### src/rtl/audio_pkg.sv
// Shared audio definitions: I2S frame geometry and the stereo sample pair type.
package audio_pkg;

    parameter int SAMPLE_W = 24;

    localparam int I2S_SLOTS     = 64;
    localparam int I2S_SLOT_BITS = 32;

    typedef struct packed {
        logic [SAMPLE_W-1:0] left;
        logic [SAMPLE_W-1:0] right;
    } stereo_sample_t;

endpackage

### src/rtl/i2s_clk_div.sv
// BCLK generator: divides i_clk by 2*BCLK_DIV and flags the cycle whose closing
// edge moves BCLK, so downstream registers change together with o_bclk.
module i2s_clk_div #(
    parameter int BCLK_DIV = 2
) (
    input  logic i_clk,
    input  logic i_rst,
    output logic o_bclk,
    output logic o_fall,
    output logic o_rise
);

    localparam int CW = (BCLK_DIV > 1) ? $clog2(BCLK_DIV) : 1;

    logic [CW-1:0] cnt_q;
    logic [CW-1:0] cnt_d;
    logic          bclk_q;
    logic          bclk_d;
    logic          term_s;

    // Divider next state: wrap and toggle BCLK at the terminal count.
    always_comb begin
        term_s = (cnt_q == CW'(BCLK_DIV - 1));
        cnt_d  = term_s ? '0 : cnt_q + CW'(1);
        bclk_d = term_s ? ~bclk_q : bclk_q;
    end

    // Divider and BCLK state registers.
    always_ff @(posedge i_clk) begin
        if (i_rst) begin
            cnt_q  <= '0;
            bclk_q <= 1'b0;
        end else begin
            cnt_q  <= cnt_d;
            bclk_q <= bclk_d;
        end
    end

    assign o_bclk = bclk_q;
    assign o_fall = term_s & bclk_q;
    assign o_rise = term_s & ~bclk_q;

endmodule

### src/rtl/i2s_tx.sv
// Philips I2S stereo transmitter: one-pair holding register, 64-slot frame, MSB-first shifter.
// Optional macro I2S_TX_UNDERFLOW_CNT_EN adds a saturating 16-bit o_underflow_cnt output.
module i2s_tx
    import audio_pkg::*;
#(
    parameter int WIDTH    = 24,
    parameter int BCLK_DIV = 2
) (
    input  logic             i_clk,
    input  logic             i_rst,
    input  logic [WIDTH-1:0] i_left,
    input  logic [WIDTH-1:0] i_right,
    input  logic             i_valid,
    output logic             o_ready,
    output logic             o_bclk,
    output logic             o_lrclk,
    output logic             o_sdata,
`ifdef I2S_TX_UNDERFLOW_CNT_EN
    output logic [15:0]      o_underflow_cnt,
`endif
    output logic             o_underflow
);

    localparam int SW = $clog2(I2S_SLOTS);

    typedef struct packed {
        logic [WIDTH-1:0] left;
        logic [WIDTH-1:0] right;
    } pair_t;

    // One channel as it appears on the wire: a zero slot, the sample MSB first, zero padding.
    function automatic logic [I2S_SLOT_BITS-1:0] slot_word(input logic [WIDTH-1:0] smp);
        logic [I2S_SLOT_BITS-1:0] w;
        w = '0;
        w[I2S_SLOT_BITS-2 -: WIDTH] = smp;
        return w;
    endfunction

    logic                 fall_s;
    logic                 unused_rise_s;
    logic                 accept_s;
    logic                 load_s;
    pair_t                hold_q, hold_d;
    logic                 full_q, full_d;
    logic [SW-1:0]        slot_q, slot_d;
    logic                 lrclk_q, lrclk_d;
    logic [I2S_SLOTS-1:0] shreg_q, shreg_d;
    logic                 uf_q, uf_d;

    i2s_clk_div #(
        .BCLK_DIV (BCLK_DIV)
    ) u_clk_div (
        .i_clk  (i_clk),
        .i_rst  (i_rst),
        .o_bclk (o_bclk),
        .o_fall (fall_s),
        .o_rise (unused_rise_s)
    );

    // Handshake, slot sequencing and frame load/shift.
    always_comb begin
        hold_d   = hold_q;
        full_d   = full_q;
        slot_d   = slot_q;
        lrclk_d  = lrclk_q;
        shreg_d  = shreg_q;
        uf_d     = 1'b0;
        accept_s = i_valid & ~full_q;
        load_s   = fall_s & (slot_q == SW'(I2S_SLOTS - 1));

        if (accept_s) begin
            hold_d = '{left: i_left, right: i_right};
            full_d = 1'b1;
        end else begin
            hold_d = hold_q;
        end

        // A load only sees the holding register as it stood before this cycle's accept.
        if (fall_s) begin
            slot_d  = slot_q + SW'(1);
            lrclk_d = slot_d[SW-1];
            if (load_s) begin
                if (full_q) begin
                    shreg_d = {slot_word(hold_q.left), slot_word(hold_q.right)};
                    full_d  = 1'b0;
                end else begin
                    shreg_d = '0;
                    uf_d    = 1'b1;
                end
            end else begin
                shreg_d = {shreg_q[I2S_SLOTS-2:0], 1'b0};
            end
        end else begin
            slot_d = slot_q;
        end
    end

    // Transmitter state registers.
    always_ff @(posedge i_clk) begin
        if (i_rst) begin
            hold_q  <= '0;
            full_q  <= 1'b0;
            slot_q  <= SW'(I2S_SLOTS - 1);
            lrclk_q <= 1'b0;
            shreg_q <= '0;
            uf_q    <= 1'b0;
        end else begin
            hold_q  <= hold_d;
            full_q  <= full_d;
            slot_q  <= slot_d;
            lrclk_q <= lrclk_d;
            shreg_q <= shreg_d;
            uf_q    <= uf_d;
        end
    end

    assign o_ready     = ~full_q;
    assign o_lrclk     = lrclk_q;
    assign o_sdata     = shreg_q[I2S_SLOTS-1];
    assign o_underflow = uf_q;

`ifdef I2S_TX_UNDERFLOW_CNT_EN
    logic [15:0] ucnt_q;
    logic [15:0] ucnt_d;

    // Saturating underflow count, advanced together with the pulse.
    always_comb begin
        if (uf_d && (ucnt_q != 16'hFFFF)) begin
            ucnt_d = ucnt_q + 16'd1;
        end else begin
            ucnt_d = ucnt_q;
        end
    end

    // Underflow count register.
    always_ff @(posedge i_clk) begin
        if (i_rst) begin
            ucnt_q <= 16'd0;
        end else begin
            ucnt_q <= ucnt_d;
        end
    end

    assign o_underflow_cnt = ucnt_q;
`endif

endmodule

### config.mk
export PLATFORM = ihp-sg13g2
export DESIGN_NAME = i2s_tx
export DESIGN_NICKNAME = d
export VERILOG_FILES = /design/src/rtl/audio_pkg.sv /design/src/rtl/i2s_clk_div.sv /design/src/rtl/i2s_tx.sv
export SDC_FILE = /design/constraint.sdc
export NUM_CORES = 1
export LEC_CHECK = 0
export BUFFER_PORTS_ARGS = -buffer_cell sg13g2_buf_2
export CAP_MARGIN = 30
export CORE_MARGIN = 20
export CORE_UTILIZATION = 30
export CTS_CLUSTER_DIAMETER = 150
export DETAILED_ROUTE_END_ITERATION = 16
export SYNTH_ARGS = -nofsm -noshare
export SYNTH_HDL_FRONTEND = slang
export SYNTH_SLANG_ARGS = --single-unit
### constraint.sdc
create_clock -name i_clk -period 1.21 [get_ports i_clk]
set_input_delay 0.0605 -clock i_clk [delete_from_list [all_inputs] [get_ports i_clk]]
set_output_delay 0.0605 -clock i_clk [all_outputs]
set_load 0.03 [all_outputs]
### ihp-sg13g2_excerpts/config.mk
# From ihp-sg13g2/config.mk (excerpt)
# A value set with ?= is a default, which the design's own settings replace.
export DONT_USE_CELLS += \
sg13g2_lgcp_1 \
sg13g2_sighold \
sg13g2_slgcp_1 \
sg13g2_dfrbp_2
export CORE_MARGIN ?= 17.5
export PLACE_DENSITY ?= 0.65
export MIN_ROUTING_LAYER    ?= Metal2
export MAX_ROUTING_LAYER    ?= Metal5
### ihp-sg13g2_excerpts/tech.lef
# From ihp-sg13g2/lef/sg13g2_tech.lef (excerpt)
LAYER Metal1
  TYPE ROUTING ;
  DIRECTION HORIZONTAL ;
  PITCH 0.42 ;
  WIDTH 0.16 ;
END Metal1
LAYER Metal2
  TYPE ROUTING ;
  DIRECTION VERTICAL ;
  PITCH 0.48 ;
  WIDTH 0.20 ;
END Metal2
LAYER Metal3
  TYPE ROUTING ;
  DIRECTION HORIZONTAL ;
  PITCH 0.42 ;
  WIDTH 0.20 ;
END Metal3
LAYER Metal4
  TYPE ROUTING ;
  DIRECTION VERTICAL ;
  PITCH 0.48 ;
  WIDTH 0.20 ;
END Metal4
LAYER Metal5
  TYPE ROUTING ;
  DIRECTION HORIZONTAL ;
  PITCH 0.42 ;
  WIDTH 0.20 ;
END Metal5
# From ihp-sg13g2/lef/sg13g2_stdcell.lef (excerpt)
SITE CoreSite
  CLASS CORE ;
  SIZE 0.48 BY 3.78 ;
END CoreSite
### ihp-sg13g2_excerpts/setRC.tcl
# From ihp-sg13g2/setRC.tcl (excerpt)
# Resistance in kohm and capacitance in pF, per um of wire. Final timing uses extracted values instead.
set_layer_rc -layer Metal2 -resistance 2.53519E-03 -capacitance 1.69121E-04
set_layer_rc -layer Metal3 -resistance 1.54329E-03 -capacitance 1.82832E-04
set_layer_rc -layer Metal4 -resistance 6.31424E-04 -capacitance 1.66454E-04
set_layer_rc -layer Metal5 -resistance 6.84051E-04 -capacitance 8.57431E-05
set_wire_rc -signal -resistance 2.07259E-03 -capacitance 1.73072E-04
set_wire_rc -clock -resistance 2.48603E-03 -capacitance 1.44812E-04
### ihp-sg13g2_excerpts/cells.lib
/* An excerpt, not the whole library; the values are those that the flow read. Cells: for some kinds
   of gate, the type with the most instances after synthesis (run 1). Some cells of the worst setup
   path after layout (run 1) are included. Some of that path's arcs have their delay table, with
   only the index points near the path's slews and loads. Further tables are examples, with their
   first few index points only. Everything else is left out. */
/* ihp-sg13g2/lib/sg13g2_stdcell_typ_1p20V_25C.lib */
library (sg13g2_stdcell_typ_1p20V_25C) {
  delay_model : table_lookup;
  capacitive_load_unit (1,pf);
  leakage_power_unit : "1pW";
  time_unit : "1ns";
  voltage_unit : "1V";
  input_threshold_pct_fall : 50;
  input_threshold_pct_rise : 50;
  nom_temperature : 25;
  nom_voltage : 1.2;
  output_threshold_pct_fall : 50;
  output_threshold_pct_rise : 50;
  slew_lower_threshold_pct_fall : 20;
  slew_lower_threshold_pct_rise : 20;
  slew_upper_threshold_pct_fall : 80;
  slew_upper_threshold_pct_rise : 80;
  operating_conditions (sg13g2_stdcell_typ_1p20V_25C) {
    process : 1;
    temperature : 25;
    voltage : 1.2;
  }
  power_lut_template (POWER_7x7ds1) {
    variable_1 : input_transition_time;
    variable_2 : total_output_net_capacitance;
  }
  lu_table_template (TIMING_DELAY_7x7ds1) {
    variable_1 : input_net_transition;
    variable_2 : total_output_net_capacitance;
  }
  power_lut_template (passive_POWER_7x1ds1) {
    variable_1 : input_transition_time;
  }
  cell (sg13g2_a21oi_1) {
    area : 9.072;
    cell_leakage_power : 114.477;
    pin (Y) {
      direction : "output";
      function : "!((A1*A2)+B1)";
    }
    pin (A1) {
      direction : "input";
      capacitance : 0.00301392;
      rise_capacitance : 0.00298592;
      fall_capacitance : 0.00304192;
    }
    pin (A2) {
      direction : "input";
      capacitance : 0.00304949;
      rise_capacitance : 0.00309582;
      fall_capacitance : 0.00300316;
    }
    pin (B1) {
      direction : "input";
      capacitance : 0.00287829;
      rise_capacitance : 0.0029488;
      fall_capacitance : 0.00280779;
    }
  }
  cell (sg13g2_and2_2) {
    area : 10.8864;
    pin (X) {
      direction : "output";
      function : "(A*B)";
      timing () {
        related_pin : "A";
        timing_sense : positive_unate;
        timing_type : combinational;
        cell_rise (TIMING_DELAY_7x7ds1) {
          index_1 ("0.0186, 0.0966, 0.174");
          index_2 ("0.001, 0.0468");
          values ( \
            "0.0820807, 0.159907", \
            "0.118442, 0.19711", \
            "0.144467, 0.225039" \
          );
        }
      }
    }
    pin (A) {
      direction : "input";
      capacitance : 0.00253864;
      rise_capacitance : 0.00254264;
      fall_capacitance : 0.00253463;
    }
    pin (B) {
      direction : "input";
      capacitance : 0.00255322;
      rise_capacitance : 0.00261141;
      fall_capacitance : 0.00249503;
    }
  }
  cell (sg13g2_and4_2) {
    area : 16.3296;
    pin (X) {
      direction : "output";
      function : "(A*B*C*D)";
      timing () {
        related_pin : "C";
        timing_sense : positive_unate;
        timing_type : combinational;
        cell_rise (TIMING_DELAY_7x7ds1) {
          index_1 ("0.0186, 0.0966");
          index_2 ("0.001, 0.0468");
          values ( \
            "0.164102, 0.26281", \
            "0.193103, 0.292539" \
          );
        }
      }
    }
    pin (A) {
      direction : "input";
      capacitance : 0.00237367;
      rise_capacitance : 0.00236495;
      fall_capacitance : 0.0023824;
    }
    pin (B) {
      direction : "input";
      capacitance : 0.00249258;
      rise_capacitance : 0.00253172;
      fall_capacitance : 0.00245345;
    }
    pin (C) {
      direction : "input";
      capacitance : 0.00249039;
      rise_capacitance : 0.00253879;
      fall_capacitance : 0.00244199;
    }
    pin (D) {
      direction : "input";
      capacitance : 0.0024971;
      rise_capacitance : 0.00255491;
      fall_capacitance : 0.00243929;
    }
  }
  cell (sg13g2_buf_2) {
    area : 9.072;
    cell_leakage_power : 181.545;
    pin (X) {
      direction : "output";
      function : "A";
      timing () {
        related_pin : "A";
        timing_sense : positive_unate;
        timing_type : combinational;
        cell_rise (TIMING_DELAY_7x7ds1) {
          index_1 ("0.0186, 0.0966, 0.174");
          index_2 ("0.001, 0.0468, 0.078");
          values ( \
            "0.0560683, 0.126202, 0.169967", \
            "0.0935084, 0.164723, 0.20844", \
            "0.117733, 0.190429, 0.234213" \
          );
        }
      }
    }
    pin (A) {
      direction : "input";
      capacitance : 0.00261926;
      rise_capacitance : 0.002663;
      fall_capacitance : 0.00257552;
    }
  }
  cell (sg13g2_buf_4) {
    area : 14.5152;
    pin (X) {
      direction : "output";
      function : "A";
      timing () {
        related_pin : "A";
        timing_sense : positive_unate;
        timing_type : combinational;
        cell_rise (TIMING_DELAY_7x7ds1) {
          index_1 ("0.0186, 0.0966");
          index_2 ("0.001, 0.0936");
          values ( \
            "0.0708627, 0.146472", \
            "0.112562, 0.189354" \
          );
        }
      }
    }
    pin (A) {
      direction : "input";
      capacitance : 0.00370215;
      rise_capacitance : 0.0038592;
      fall_capacitance : 0.00354511;
    }
  }
  cell (sg13g2_dfrbpq_1) {
    area : 48.9888;
    cell_leakage_power : 510.516;
    pin (Q) {
      direction : "output";
      function : "IQ";
      timing () {
        related_pin : "CLK";
        timing_sense : non_unate;
        timing_type : rising_edge;
        cell_rise (TIMING_DELAY_7x7ds1) {
          index_1 ("0.0186, 0.0966");
          index_2 ("0.001, 0.0234");
          values ( \
            "0.156312, 0.221556", \
            "0.193883, 0.259702" \
          );
        }
      }
    }
    pin (CLK) {
      direction : "input";
      capacitance : 0.00276968;
      rise_capacitance : 0.00296935;
      fall_capacitance : 0.00253673;
      internal_power () {
        rise_power (passive_POWER_7x1ds1) {
          index_1 ("0.0186, 0.0966");
          values ( \
            "0.0110468, 0.0106605" \
          );
        }
      }
    }
    pin (D) {
      direction : "input";
      capacitance : 0.00141962;
      rise_capacitance : 0.00140953;
      fall_capacitance : 0.00142972;
    }
    pin (RESET_B) {
      direction : "input";
      capacitance : 0.00508666;
      rise_capacitance : 0.00509659;
      fall_capacitance : 0.00507838;
    }
    ff (IQ,IQN) {
      clear : "RESET_B'";
      clocked_on : "CLK";
      next_state : "D";
    }
  }
  cell (sg13g2_nand2_1) {
    area : 7.2576;
    cell_leakage_power : 81.2456;
    pin (Y) {
      direction : "output";
      function : "!(A*B)";
      internal_power () {
        related_pin : "B";
        rise_power (POWER_7x7ds1) {
          index_1 ("0.0186, 0.0966, 0.174");
          index_2 ("0.001, 0.0234, 0.039");
          values ( \
            "0.00191815, 0.00206323, 0.00203896", \
            "0.00176814, 0.00192937, 0.00193448", \
            "0.00188254, 0.00186873, 0.00190522" \
          );
        }
      }
    }
    pin (A) {
      direction : "input";
      capacitance : 0.00288593;
      rise_capacitance : 0.00292764;
      fall_capacitance : 0.00284422;
    }
    pin (B) {
      direction : "input";
      capacitance : 0.00297812;
      rise_capacitance : 0.00309603;
      fall_capacitance : 0.0028602;
    }
  }
  cell (sg13g2_nand3_1) {
    area : 9.072;
    pin (Y) {
      direction : "output";
      function : "!(A*B*C)";
      timing () {
        related_pin : "B";
        timing_sense : negative_unate;
        timing_type : combinational;
        cell_rise (TIMING_DELAY_7x7ds1) {
          index_1 ("0.0966, 0.174");
          index_2 ("0.001, 0.0234");
          values ( \
            "0.057047, 0.136423", \
            "0.0721303, 0.171405" \
          );
        }
      }
    }
    pin (A) {
      direction : "input";
      capacitance : 0.00287977;
      rise_capacitance : 0.00291574;
      fall_capacitance : 0.0028438;
    }
    pin (B) {
      direction : "input";
      capacitance : 0.00300949;
      rise_capacitance : 0.00311491;
      fall_capacitance : 0.00290407;
    }
    pin (C) {
      direction : "input";
      capacitance : 0.00297917;
      rise_capacitance : 0.00310025;
      fall_capacitance : 0.00285809;
    }
  }
}
# Cells and area after synthesis (run 1), for the excerpt's cell types
synth_cells_by_type:
  columns: ["cell_type", "count", "area_um2"]
  rows:
  - ["nand2_1", 159, 1154.0]
  - ["dfrbpq_1", 116, 5682.7]
  - ["nand3_1", 106, 961.6]
  - ["a21oi_1", 60, 544.3]
  - ["buf_2", 22, 199.6]
  - ["buf_4", 9, 130.6]
  - ["and2_2", 1, 10.9]
  - ["other types (17)", 102, 1226.5]
  - ["all cells", 575, 9910.3]

# Cell delays on the worst setup path of the routed design (run 1)
# Extracted parasitics: loads include the wires, and delays are computed at the effective capacitance, not at the whole load.
layout_path_start:
  kind: "reg2reg"
  launch_clock_arrival_ns: 0.3602
layout_path_arcs:
  columns: ["cell_type", "pins", "edge_in_out", "wire_delay_in_ns", "input_slew_ns", "load_pF", "cell_delay_ns"]
  rows:
  - ["dfrbpq_1", "CLK -> Q", "rise -> rise", 0.0000, 0.0231, 0.0127, 0.1927]
  - ["and2_2", "A -> X", "rise -> rise", 0.0001, 0.0605, 0.0277, 0.1472]
  - ["and4_2", "C -> X", "rise -> rise", 0.0002, 0.0722, 0.0219, 0.2290]
  - ["buf_2", "A -> X", "rise -> rise", 0.0005, 0.0775, 0.0313, 0.1309]
  - ["buf_4", "A -> X", "rise -> rise", 0.0007, 0.0739, 0.0418, 0.1338]
  - ["nand4_1", "D -> Y", "rise -> fall", 0.0005, 0.0577, 0.0065, 0.1399]
  - ["nand3_1", "B -> Y", "fall -> rise", 0.0001, 0.1203, 0.0026, 0.0679]
layout_capture:
  t_arrival_ns: 1.4036
  t_required_ns: 1.4530
  setup_slack_ns: 0.0495

==> impl_results.md, run 1 <==
* Setup TNS at 0 ns
* Initial core utilization at a little over 30%
* Detailed Routing Iterations Pass 1 at 4
* Layout net count at 927
* Worst path cell trace: and2_2 -> and4_2 -> buf_2 -> buf_4 -> nand4_1 -> nand3_1
* Remaining DRCs at 0
* Syn-to-layout area delta at 38.2%
* Full die area at 49200 um2
* Commonest cells in the netlist: nand2_1 (159), dfrbpq_1 (116), nand3_1 (106), a21oi_1 (60), nand4_1 (50)
* Clock share of power at 46.8%
* Synth top area cells: dfrbpq_1 (57%), nand2_1 (12%), nand3_1 (9.7%)
* First-pass GRT wire length at 29500 um
* CTS Buf Count at just under 50
* Area leader, netlist: dfrbpq_1
* Wire length on Metal4 at approximately 180 um
* # diodes at 0
* Sequential area share after synthesis at between 50 and 60%
* Sink Count at 116
* WL Metal2 at 10700 um
* Highest clock rate at roughly 860 MHz
* Root Driver: buf_8
* Switching share of power at approximately 18%
* Cell family with most CP delay: simple AND/OR/NAND/NOR gates
* Largest family of logic cells by synthesized area: simple AND/OR/NAND/NOR gates
* Placed cell count at 776
* I/O pin cnt at 56
* Placer congestion estimate at 0.491
* Xor/xnor share of the synthesized area at 0.879%
* Global route overflow at 0
* Peak supply drop at 22.3 mV
* Netlist cell types at 24
* Via count at ~4700
* WP data required at 1.45 ns
* Worst Setup End Kind: flop
* Leakage at ~1.3 uW
* DPL Wire Length at between 10000 and 15000 um
* Number of nets with antenna violations after routing at 0
* Cell-internal power at 9610 uW
* Fin cells at 886
* Max-slew violations at 0
* Die Y at 222 um
* CTS tree: built
* Gate power share at under 10%
* Avg WL per Cell at 21.1 um
* Power per cell area at ~850 nW/um2
* Width of the die at 222 um
* Overall routed net length at between 15000 and 20000 um
* Number of buffers added on ports at 55
* Final hold slack at about 0.066 ns
* Worst rel slew slack at ~90%
* Syn avg cell area at approximately 17 um2
* Std cell rows at 47
* Top-count cell post-synth: nand2_1
* Clock Path Buffers at 3
* Fin crit period at 1.16 ns
* Status: complete, but fails checks
* Sw power at ~2100 uW
* Post-synthesis register bit count at 116
* Worst path max stage delay at 0.23 ns
* Largest net degree at the start of global routing at 17
* Critical Path Source Type: flop
* Number of antenna violations at the first check in global routing at 0
* Routed vias/inst at about 5.3
* Tapcells at 0
* Total GRT Usage at 5.18%
* Classification of the worst setup path: reg -> reg
* Reg clk slew, reported paths at roughly 0.02 ns
* Worst slew pin tran at 0.185 ns
* Skew final at 0.00916 ns
* H-tree depth reported by CTS at 5
* Initial DRC count at 261
* Count of final hold-check violations at 0
* Flop pwr share at 46.0%
* Max-capacitance violation count at 0
* Cell area after synthesis at 9910 um2
* Violated checks: max-fanout violations
* Compound-Gate Fraction of Synth Area at 6.06%
* Main flop type after synthesis: dfrbpq_1
* Clock Latency Late Sink at 0.37 ns
* WP data arrival at 1.40 ns
* Max-fanout violation count at 1
* Ys Warns at 1
* Part of the cycle the worst path needs at 95.9%
* Synth Instances at 575
* Routed wl Metal3 at 7860 um
* Worst Path Max Fanout at 8
* Worst Hold Class: in -> reg
* Vias in the first global route at 4818
* Core area at ~32000 um2
* Critical path's slowest cell: and4_2
* Simple-Gate Fraction of Synth Area at 28.1%
* Final setup fails at 0
* Post-synthesis mux area share at 0%
* Worst path buffer plus inverter count at 2
* Area share of the largest cell type after synthesis at 57.3%
* Post-CTS setup buffers at 0
* Share of cells above drive strength 1 at between 10% and 20%
through the flow:
| step | util (%) | cell area, um2 | setup slack (ns) | total power [uW] |
|---|---|---|---|---|
| after floorplan | - | 10700 | 0.186 | 6000 |
| after global placement | 35.1 | 11300 | 0.0730 | 6130 |
| after detailed placement | 35.1 | 11300 | 0.0343 | 6140 |
| after CTS | 42.4 | 13700 | 0.0244 | 11700 |
| after global routing | 42.5 | 13700 | -0.00930 | 12000 |
| final | 42.5 | 13700 | 0.0495 | 11700 |
registers in the layout (all words and copies together) (netlist names):
| register | count |
|---|---|
| hold_q | 48 |
| o_lrclk | 1 |
| shreg_q | 57 |
| u_clk_div.o_bclk | 1 |
| u_clk_div.cnt_q | 1 |
| slot_q | 6 |
| full_q | 1 |
| o_underflow | 1 |
cells by family after synthesis:
family	Yosys count
AND/OR/NAND/NOR	327
buffers and inverters	60
XOR/XNOR	6
other	1
flip-flops	116
AO/OA/AOI/OAI	65
layout make-up:
cell class,instances,area (um2)
fillers,1956,18500
clock buffers,49,1500
repair buffers,193,2110
inverters,2,10.9
flip-flops and latches,116,5680
tie cells,116,842
multi-input cells,398,3480
clock inverters,12,65.3
worst register-to-register path: stages (launching register included):
cell      delay, ns
dfrbpq_1       0.19
and2_2         0.15
and4_2         0.23
buf_2          0.13
buf_4          0.13
nand4_1        0.14
nand3_1        0.07
metal layers:
metal | share of wire, % | GRT usage, % | up-vias
Metal5 | 0 | 0 | -
Metal4 | 0.94 | 0 | 0
Metal3 | 42 | 8.04 | 50
Metal2 | 57 | 13.3 | 2053
Metal1 | - | - | 2578
power groups by stage:
stage | Clock [uW] | Sequential [uW] | Combinational, uW
2_1_floorplan | 0 | 5400 | 606
3_3_place_gp | 0 | 5410 | 720
3_5_place_dp | 0 | 5410 | 726
4_1_cts | 5520 | 5370 | 826
5_1_grt | 5730 | 5380 | 925
6_report | 5460 | 5370 | 839
path summary, 6_finish.rpt:
| kind | start | endpoint | slack (ns) | cells after the start |
|---|---|---|---|---|
| max reg2reg | slot_q[0]$_SDFFE_PP1P_ | shreg_q[24]$_SDFFE_PP0P_ | 0.05 | 6 |
| min | i_valid | hold_q[33]$_SDFFE_PP0P_ | 0.07 | 4 |
| min reg2reg | shreg_q[34]$_SDFFE_PP0P_ | shreg_q[34]$_SDFFE_PP0P_ | 0.29 | 2 |
| max | slot_q[0]$_SDFFE_PP1P_ | shreg_q[24]$_SDFFE_PP0P_ | 0.05 | 6 |
layout by cell type (no fill, tap or decap):
master,n
inv_1,14
nand4_1,50
nor2_2,2
a21o_1,3
and4_2,1
xor2_1,4
a21oi_1,60
nand2_2,1
nor2b_1,1
dfrbpq_1,116
and2_1,1
nand3_1,106
dlygate4sd3_1,49
buf_4,6
nor2_1,2
buf_1,63
buf_2,69
xnor2_1,2
and2_2,2
nand2b_1,1
tiehi,116
o21ai_1,2
nand2_1,159
buf_16,16
nor4_2,1
buf_8,39
what timing repair did:
item	in CTS	in global routing
endpoints found under the hold margin	48	0
setup endpoints to repair	0	32
hold buffers	49	0
resized for setup	0	7
Power figures use the tool's default switching activity.
==> inputs of run 2 (changes only) <==
- CAP_MARGIN: 30 -> unset
- REMOVE_ABC_BUFFERS: unset -> 1
==> run 2 against run 1 <==
Effect of this change:
- the run still ends with max-fanout violations unresolved
- fmax rose by 3.5%
- hold slack got worse by 0.021 ns
- final cell count rose by 1.0%
- via count fell by 1.8%
- sequential cell count did not move
- combinational power rose by 0.6%
- sequential share of layout area fell by 0.39 points
- first-iteration DRC count fell by 44%
- total power barely moved
- design area rose by 0.95%
- highest routed layer unchanged
==> impl_results.md, run 2 (synthesis results as in run 1) <==
* Status: complete, but fails checks (unchanged)
* Violated checks: max-fanout violations (unchanged)
* R2R depth at 6 (unchanged)
* Max-fanout violation count at 1 (unchanged)
* Core area at 32200 um2 (unchanged)
* Area occupied by multi-input gates at 3480 um2 (about the same)
* Classification of the worst setup path: reg -> reg (unchanged)
* Sink Count at 116 (unchanged)
* Fillers at 1952 (was 1956)
* Full die area at 49200 um2 (unchanged)
* H-tree depth reported by CTS at 5 (unchanged)
* Reg clk slew, reported paths at 0.02 ns (about the same)
* Vias in the first global route at 4984 (was 4818)
* Fin crit period at 1.12 ns (was 1.16 ns)
* Share of cells above drive strength 1 at 16.3% (was 15.5%)
* Top flop regs: shreg_q x57, hold_q x48, slot_q x6 (unchanged)
* Top reg by flops: shreg_q (unchanged)
* Syn-to-layout area delta at 39.5% (was 38.2%)
* Critical path's slowest cell: and4_2 (unchanged)
* Routed wl Metal3 at 7680 um (was 7860 um)
* Seq. cell area at 5680 um2 (unchanged)
* Detailed Routing Iterations Pass 1 at 4 (unchanged)
* Final hold slack at 0.0449 ns (was 0.0655 ns)
* Count of final hold-check violations at 0 (unchanged)
* Worst Hold Class: in -> reg (unchanged)
* Number of buffers added on ports at 55 (unchanged)
* CTS Buf Count at 49 (unchanged)
* Critical Path Source Type: flop (unchanged)
* WHS Endpoint: hold_q[4]$_SDFFE_PP0P_ (was hold_q[33]$_SDFFE_PP0P_)
* Setup TNS at 0 ns (unchanged)
* Initial core utilization at 30.7% (unchanged)
* Commonest non-fill, non-tap cell in the layout: nand2_1 (unchanged)
* Root Driver: buf_8 (unchanged)
* Worst path buffer plus inverter count at 2 (unchanged)
* DPL Wire Length at 13700 um (was 13500 um)
* RSZ-0062 raised after global routing: false
* CTS tree: built (unchanged)
* Placer congestion estimate at 0.490 (was 0.491)
* Leakage at 1.25 uW (about the same)
* Total GRT Usage at 5.31% (was 5.18%)
* WP data arrival at 1.37 ns (was 1.40 ns)
* Max-slew violations at 0 (unchanged)
* Highest clock rate at 892 MHz (was 862 MHz)
* Worst rel slew slack at 92.2% (was 92.6%)
* Worst Path Max Fanout at 7 (was 8)
* Global route overflow at 0 (unchanged)
* Skew final at 0.00516 ns (was 0.00916 ns)
* First-pass GRT wire length at 30300 um (was 29500 um)
* Overall routed net length at 18400 um (was 18700 um)
* # diodes at 0 (unchanged)
* Reg2reg end: shreg_q[24]$_SDFFE_PP0P_ (unchanged)
* Routed vias/inst at 5.14 (was 5.28)
* Number of nets with antenna violations after routing at 0 (unchanged)
* Max-capacitance violation count at 0 (unchanged)
* Initial DRC count at 147 (was 261)
* Post-layout util at 42.9% (was 42.5%)
* Hold_sp: i_valid (unchanged)
* Worst slew pin tran at 0.196 ns (was 0.185 ns)
* WL Metal2 at 10500 um (was 10700 um)
* Number of antenna violations at the first check in global routing at 0 (unchanged)
* I/O pin cnt at 56 (unchanged)
* Width of the die at 222 um (unchanged)
* Final setup fails at 0 (unchanged)
* Worst path cell trace: and2_2 -> and4_2 -> buf_4 -> buf_2 -> nand4_1 -> nand3_1 (was and2_2 -> and4_2 -> buf_2 -> buf_4 -> nand4_1 -> nand3_1)
* Avg WL per Cell at 20.6 um (was 21.1 um)
* Part of the cycle the worst path needs at 92.7% (was 95.9%)
* Via count at 4599 (was 4681)
* Worst Setup End Kind: flop (unchanged)
* Remaining DRCs at 0 (unchanged)
* PnR Total Power at 11700 uW (about the same)
* Peak supply drop at 17.8 mV (was 22.3 mV)
* Die Y at 222 um (unchanged)
* FF-to-FF setup slack at 0.09 ns (was 0.05 ns)
* Wire length on Metal4 at 265 um (was 176 um)
* Clock Latency Late Sink at 0.37 ns (about the same)
* Number of flip-flops in the largest register at 57 (unchanged)
* Largest net degree at the start of global routing at 17 (unchanged)
* Power per cell area at 844 nW/um2 (was 852 nW/um2)
* Tapcells at 0 (unchanged)
* Clock Path Buffers at 3 (unchanged)
* Commonest non-fill, non-tap cells in the layout: nand2_1 (159), dfrbpq_1 (116), tiehi (116) (unchanged)
* Hold Path Stages at 4 (unchanged)
* Layout net count at 936 (was 927)
* Worst path max stage delay at 0.22 ns (was 0.23 ns)
* Reg2reg start: slot_q[0]$_SDFFE_PP1P_ (unchanged)
* WP data required at 1.45 ns (about the same)
* Std cell rows at 47 (unchanged)
* Cell family with most CP delay: simple AND/OR/NAND/NOR gates (unchanged)
-- run 2: stage by stage --
stage / instances / setup WS, ns / instance area, um2
finish: 895 / 0.0888 / 13800
global route: 895 / 0.0173 / 13800
CTS: 895 / 0.0503 / 13800
detailed placement: 785 / 0.0612 / 11400
global placement: 784 / 0.123 / 11400
floorplan: 632 / -1.71 / 10000
-- run 2: power breakdown --
part	total [uW]	internal (uW)	switching, uW
registers	5380	5320	52.6
clock network	5450	3940	1510
logic	844	373	471
total	11700	9640	2040
-- run 2: layout make-up --
cell class / instances / area share [%]
Tie cell: 116 / 6.09
Clock inverter: 12 / 0.472
Multi-Input combinational cell: 398 / 25.2
Sequential cell: 116 / 41.1
Timing Repair Buffer: 202 / 16.2
Inverter: 2 / 0.0787
Clock buffer: 49 / 10.9
-- run 2: routing by layer --
| metal | global-route usage, % | part of all wire (%) | up-vias |
|---|---|---|---|
| Metal5 | 0 | 0 | - |
| Metal4 | 0.135 | 1.4 | 0 |
| Metal3 | 8.18 | 42 | 41 |
| Metal2 | 13.5 | 57 | 1960 |
| Metal1 | - | - | 2598 |
-- run 2: worst max path at each step --
stage / start / to / cells after the start
2_1_floorplan: u_clk_div.o_bclk$_SDFFE_PP0P_ / shreg_q[10]$_SDFFE_PP0P_ / 4
3_3_place_gp: slot_q[0]$_SDFFE_PP1P_ / shreg_q[17]$_SDFFE_PP0P_ / 6
3_5_place_dp: u_clk_div.cnt_q$_SDFF_PP0_ / shreg_q[62]$_SDFFE_PP0P_ / 8
4_1_cts: u_clk_div.cnt_q$_SDFF_PP0_ / shreg_q[62]$_SDFFE_PP0P_ / 8
5_1_grt: slot_q[0]$_SDFFE_PP1P_ / shreg_q[19]$_SDFFE_PP0P_ / 6
6_report: slot_q[0]$_SDFFE_PP1P_ / shreg_q[24]$_SDFFE_PP0P_ / 6
-- run 2: repair_timing --
action	in CTS	in global routing
gates resized for setup	0	7
hold buffers	49	0
hold endpoints to repair	50	0
setup buffers	0	0
endpoints found under the setup margin	0	11
-- run 2: worst min-delay path, delay by kind of cell --
kind / cells / cell delay [ns]
and+or+nand+nor: 2 / 0.20
buffers and inverters: 1 / 0.06
AOI/OAI and AO/OA: 1 / 0.05
==> inputs of run 3 (changes only) <==
- BUFFER_PORTS_ARGS: -buffer_cell sg13g2_buf_2 -> unset
- DONT_BUFFER_PORTS: unset -> 1
- SKIP_LAST_GASP: unset -> 1
==> run 3 against run 2 <==
Effect of this change:
- the run still ends with max-fanout violations unresolved
- global-route usage shrank 0.074 points
- design area down 3.3%
- final cell count fell by 5.9%
- non-clock buffer count is 53 lower
==> impl_results.md, run 3 (synthesis results as in run 1) <==
* Global route overflow at 0 (unchanged)
* Reg clk slew, reported paths at 0.02 ns (about the same)
* Leakage at 1.27 uW (was 1.25 uW)
* Worst rel slew slack at 90.6% (was 92.2%)
* Clock Path Buffers at 3 (unchanged)
* Violated checks: max-fanout violations (unchanged)
* # diodes at 0 (unchanged)
* Placed cell count at 722 (was 785)
* Top reg by flops: shreg_q (unchanged)
* Detailed Routing Iterations Pass 1 at 4 (unchanged)
* Routed vias/inst at 5.36 (was 5.14)
* Core area at 32200 um2 (unchanged)
* Worst slew pin tran at 0.236 ns (was 0.196 ns)
* I/O pin cnt at 56 (unchanged)
* Critical path's slowest cell: dlygate4sd3_1 (was and4_2)
* Full die area at 49200 um2 (unchanged)
* Width of the die at 222 um (unchanged)
* Final setup fails at 0 (unchanged)
* Initial core utilization at 30.7% (unchanged)
* Avg WL per Cell at 22.3 um (was 20.6 um)
* Peak supply drop at 13.8 mV (was 17.8 mV)
* First-pass GRT wire length at 29400 um (was 30300 um)
* Commonest non-fill, non-tap cell in the layout: nand2_1 (unchanged)
* Design area at 13400 um2 (was 13800 um2)
* Post-CTS setup buffers at 0 (unchanged)
* Worst Hold Class: in -> reg (unchanged)
* Number of antenna violations at the first check in global routing at 0 (unchanged)
* Worst Path Max Fanout at 8 (was 7)
* Commonest non-fill, non-tap cells in the layout: nand2_1 (159), tiehi (116), dfrbpq_1 (115) (was nand2_1 (159), dfrbpq_1 (116), tiehi (116))
* Critical Path Source Type: flop (unchanged)
* Max-fanout violation count at 2 (was 1)
* Std cell rows at 47 (unchanged)
* Number of nets with antenna violations after routing at 0 (unchanged)
* Largest net degree at the start of global routing at 68 (was 17)
* Classification of the worst setup path: reg -> reg (unchanged)
* Highest clock rate at 883 MHz (was 892 MHz)
* Initial DRC count at 137 (was 147)
* Number of flip-flops in the largest register at 57 (unchanged)
* Overall routed net length at 18800 um (was 18400 um)
* Syn-to-layout area delta at 35.0% (was 39.5%)
* Die Y at 222 um (unchanged)
* Power per cell area at 868 nW/um2 (was 844 nW/um2)
* Dpl ws at 0.0510 ns (was 0.0612 ns)
* H-tree depth reported by CTS at 5 (unchanged)
* Count of final hold-check violations at 0 (unchanged)
* Worst path max stage delay at 0.39 ns (was 0.22 ns)
* Fin cells at 842 (was 895)
* Remaining DRCs at 0 (unchanged)
* Max-slew violations at 0 (unchanged)
* Worst path cell trace: nor2b_1 -> buf_4 -> dlygate4sd3_1 -> nand2_1 -> a21oi_1 (was and2_2 -> and4_2 -> buf_4 -> buf_2 -> nand4_1 -> nand3_1)
* Root Driver: buf_8 (unchanged)
* CTS Buf Count at 49 (unchanged)
* CTS tree: built (unchanged)
* PnR worst setup slack at 0.0769 ns (was 0.0888 ns)
* Fillers at 1972 (was 1952)
* Layout net count at 883 (was 936)
* Skew final at 0.0113 ns (was 0.00516 ns)
* DPL Wire Length at 13300 um (was 13700 um)
* PnR Total Power at 11600 uW (was 11700 uW)
* Top flop regs: shreg_q x57, hold_q x48, slot_q x6 (unchanged)
* Clock Latency Late Sink at 0.37 ns (about the same)
* Post-DP Area at 10800 um2 (was 11400 um2)
* Share of cells above drive strength 1 at 9.38% (was 16.3%)
* WP data arrival at 1.37 ns (about the same)
* Via count at 4517 (was 4599)
* RSZ-0062 raised after global routing: true (was false)
* Sink Count at 116 (unchanged)
* Number of buffers added on ports at 0 (was 55)
* Total GRT Usage at 5.23% (was 5.31%)
* Max-capacitance violation count at 0 (unchanged)
* Status: complete, but fails checks (unchanged)
* Placer congestion estimate at 0.491 (was 0.490)
* Vias in the first global route at 4693 (was 4984)
* Fin crit period at 1.13 ns (was 1.12 ns)
* WP data required at 1.45 ns (about the same)
* Part of the cycle the worst path needs at 93.6% (was 92.7%)
* Worst Setup End Kind: flop (unchanged)
* Tapcells at 0 (unchanged)
==> run 3: timing repair <==
item / CTS / global route
endpoints found under the setup margin: 0 / 16
endpoints found under the hold margin: 69 / 61
hold buffers: 47 / 12
gates resized for setup: 0 / 4
==> run 3: layout make-up <==
type / instances / area (um2) / area share (%)
clock buffer: 49 / 1500 / 11.2
tie: 116 / 842 / 6.29
inverter: 2 / 10.9 / 0.0814
timing repair buffer: 149 / 1800 / 13.4
clock inverter: 12 / 65.3 / 0.488
sequential: 116 / 5680 / 42.5
multi-input combinational: 398 / 3470 / 26.0
==> run 3: through the flow <==
step,hold slack [ns],setup TNS [ns],utilization (%)
floorplan,0.113,-128.00,-
global placement,0.164,0,33.4
detailed placement,0.166,0,33.4
CTS,-0.243,0,40.7
global route,0.0412,-0.0268,41.5
finish,0.0460,0,41.5
==> run 3: worst paths after layout <==
check	to	startpoint	slack, ns	cells past startpoint
setup / recovery	hold_q[0]$_SDFFE_PP0P_	full_q$_SDFF_PP0_	0.08	5
hold / removal	hold_q[31]$_SDFFE_PP0P_	i_valid	0.05	4
setup reg to reg	hold_q[0]$_SDFFE_PP0P_	full_q$_SDFF_PP0_	0.08	5
hold reg to reg	shreg_q[31]$_SDFFE_PP0P_	shreg_q[31]$_SDFFE_PP0P_	0.29	2
==> run 3: power breakdown <==
group	internal [uW]	switching (uW)
Combinational	309	459
Clock	3940	1520
Sequential	5320	53.3
Total	9570	2040
==> run 3: layer usage <==
layer   global-route usage [%]  wire length (um)
Metal2                    13.1             10500
Metal3                    8.37              8060
Metal4                       0               193
Metal5                       0                 0
==> run 3: critical path: cells and delay by family (launching register included) <==
| family | cells | cell delay, ns |
|---|---|---|
| AO/OA/AOI/OAI | 1 | 0.06 |
| buffers and inverters | 2 | 0.54 |
| flip-flops | 1 | 0.23 |
| AND/OR/NAND/NOR | 2 | 0.16 |
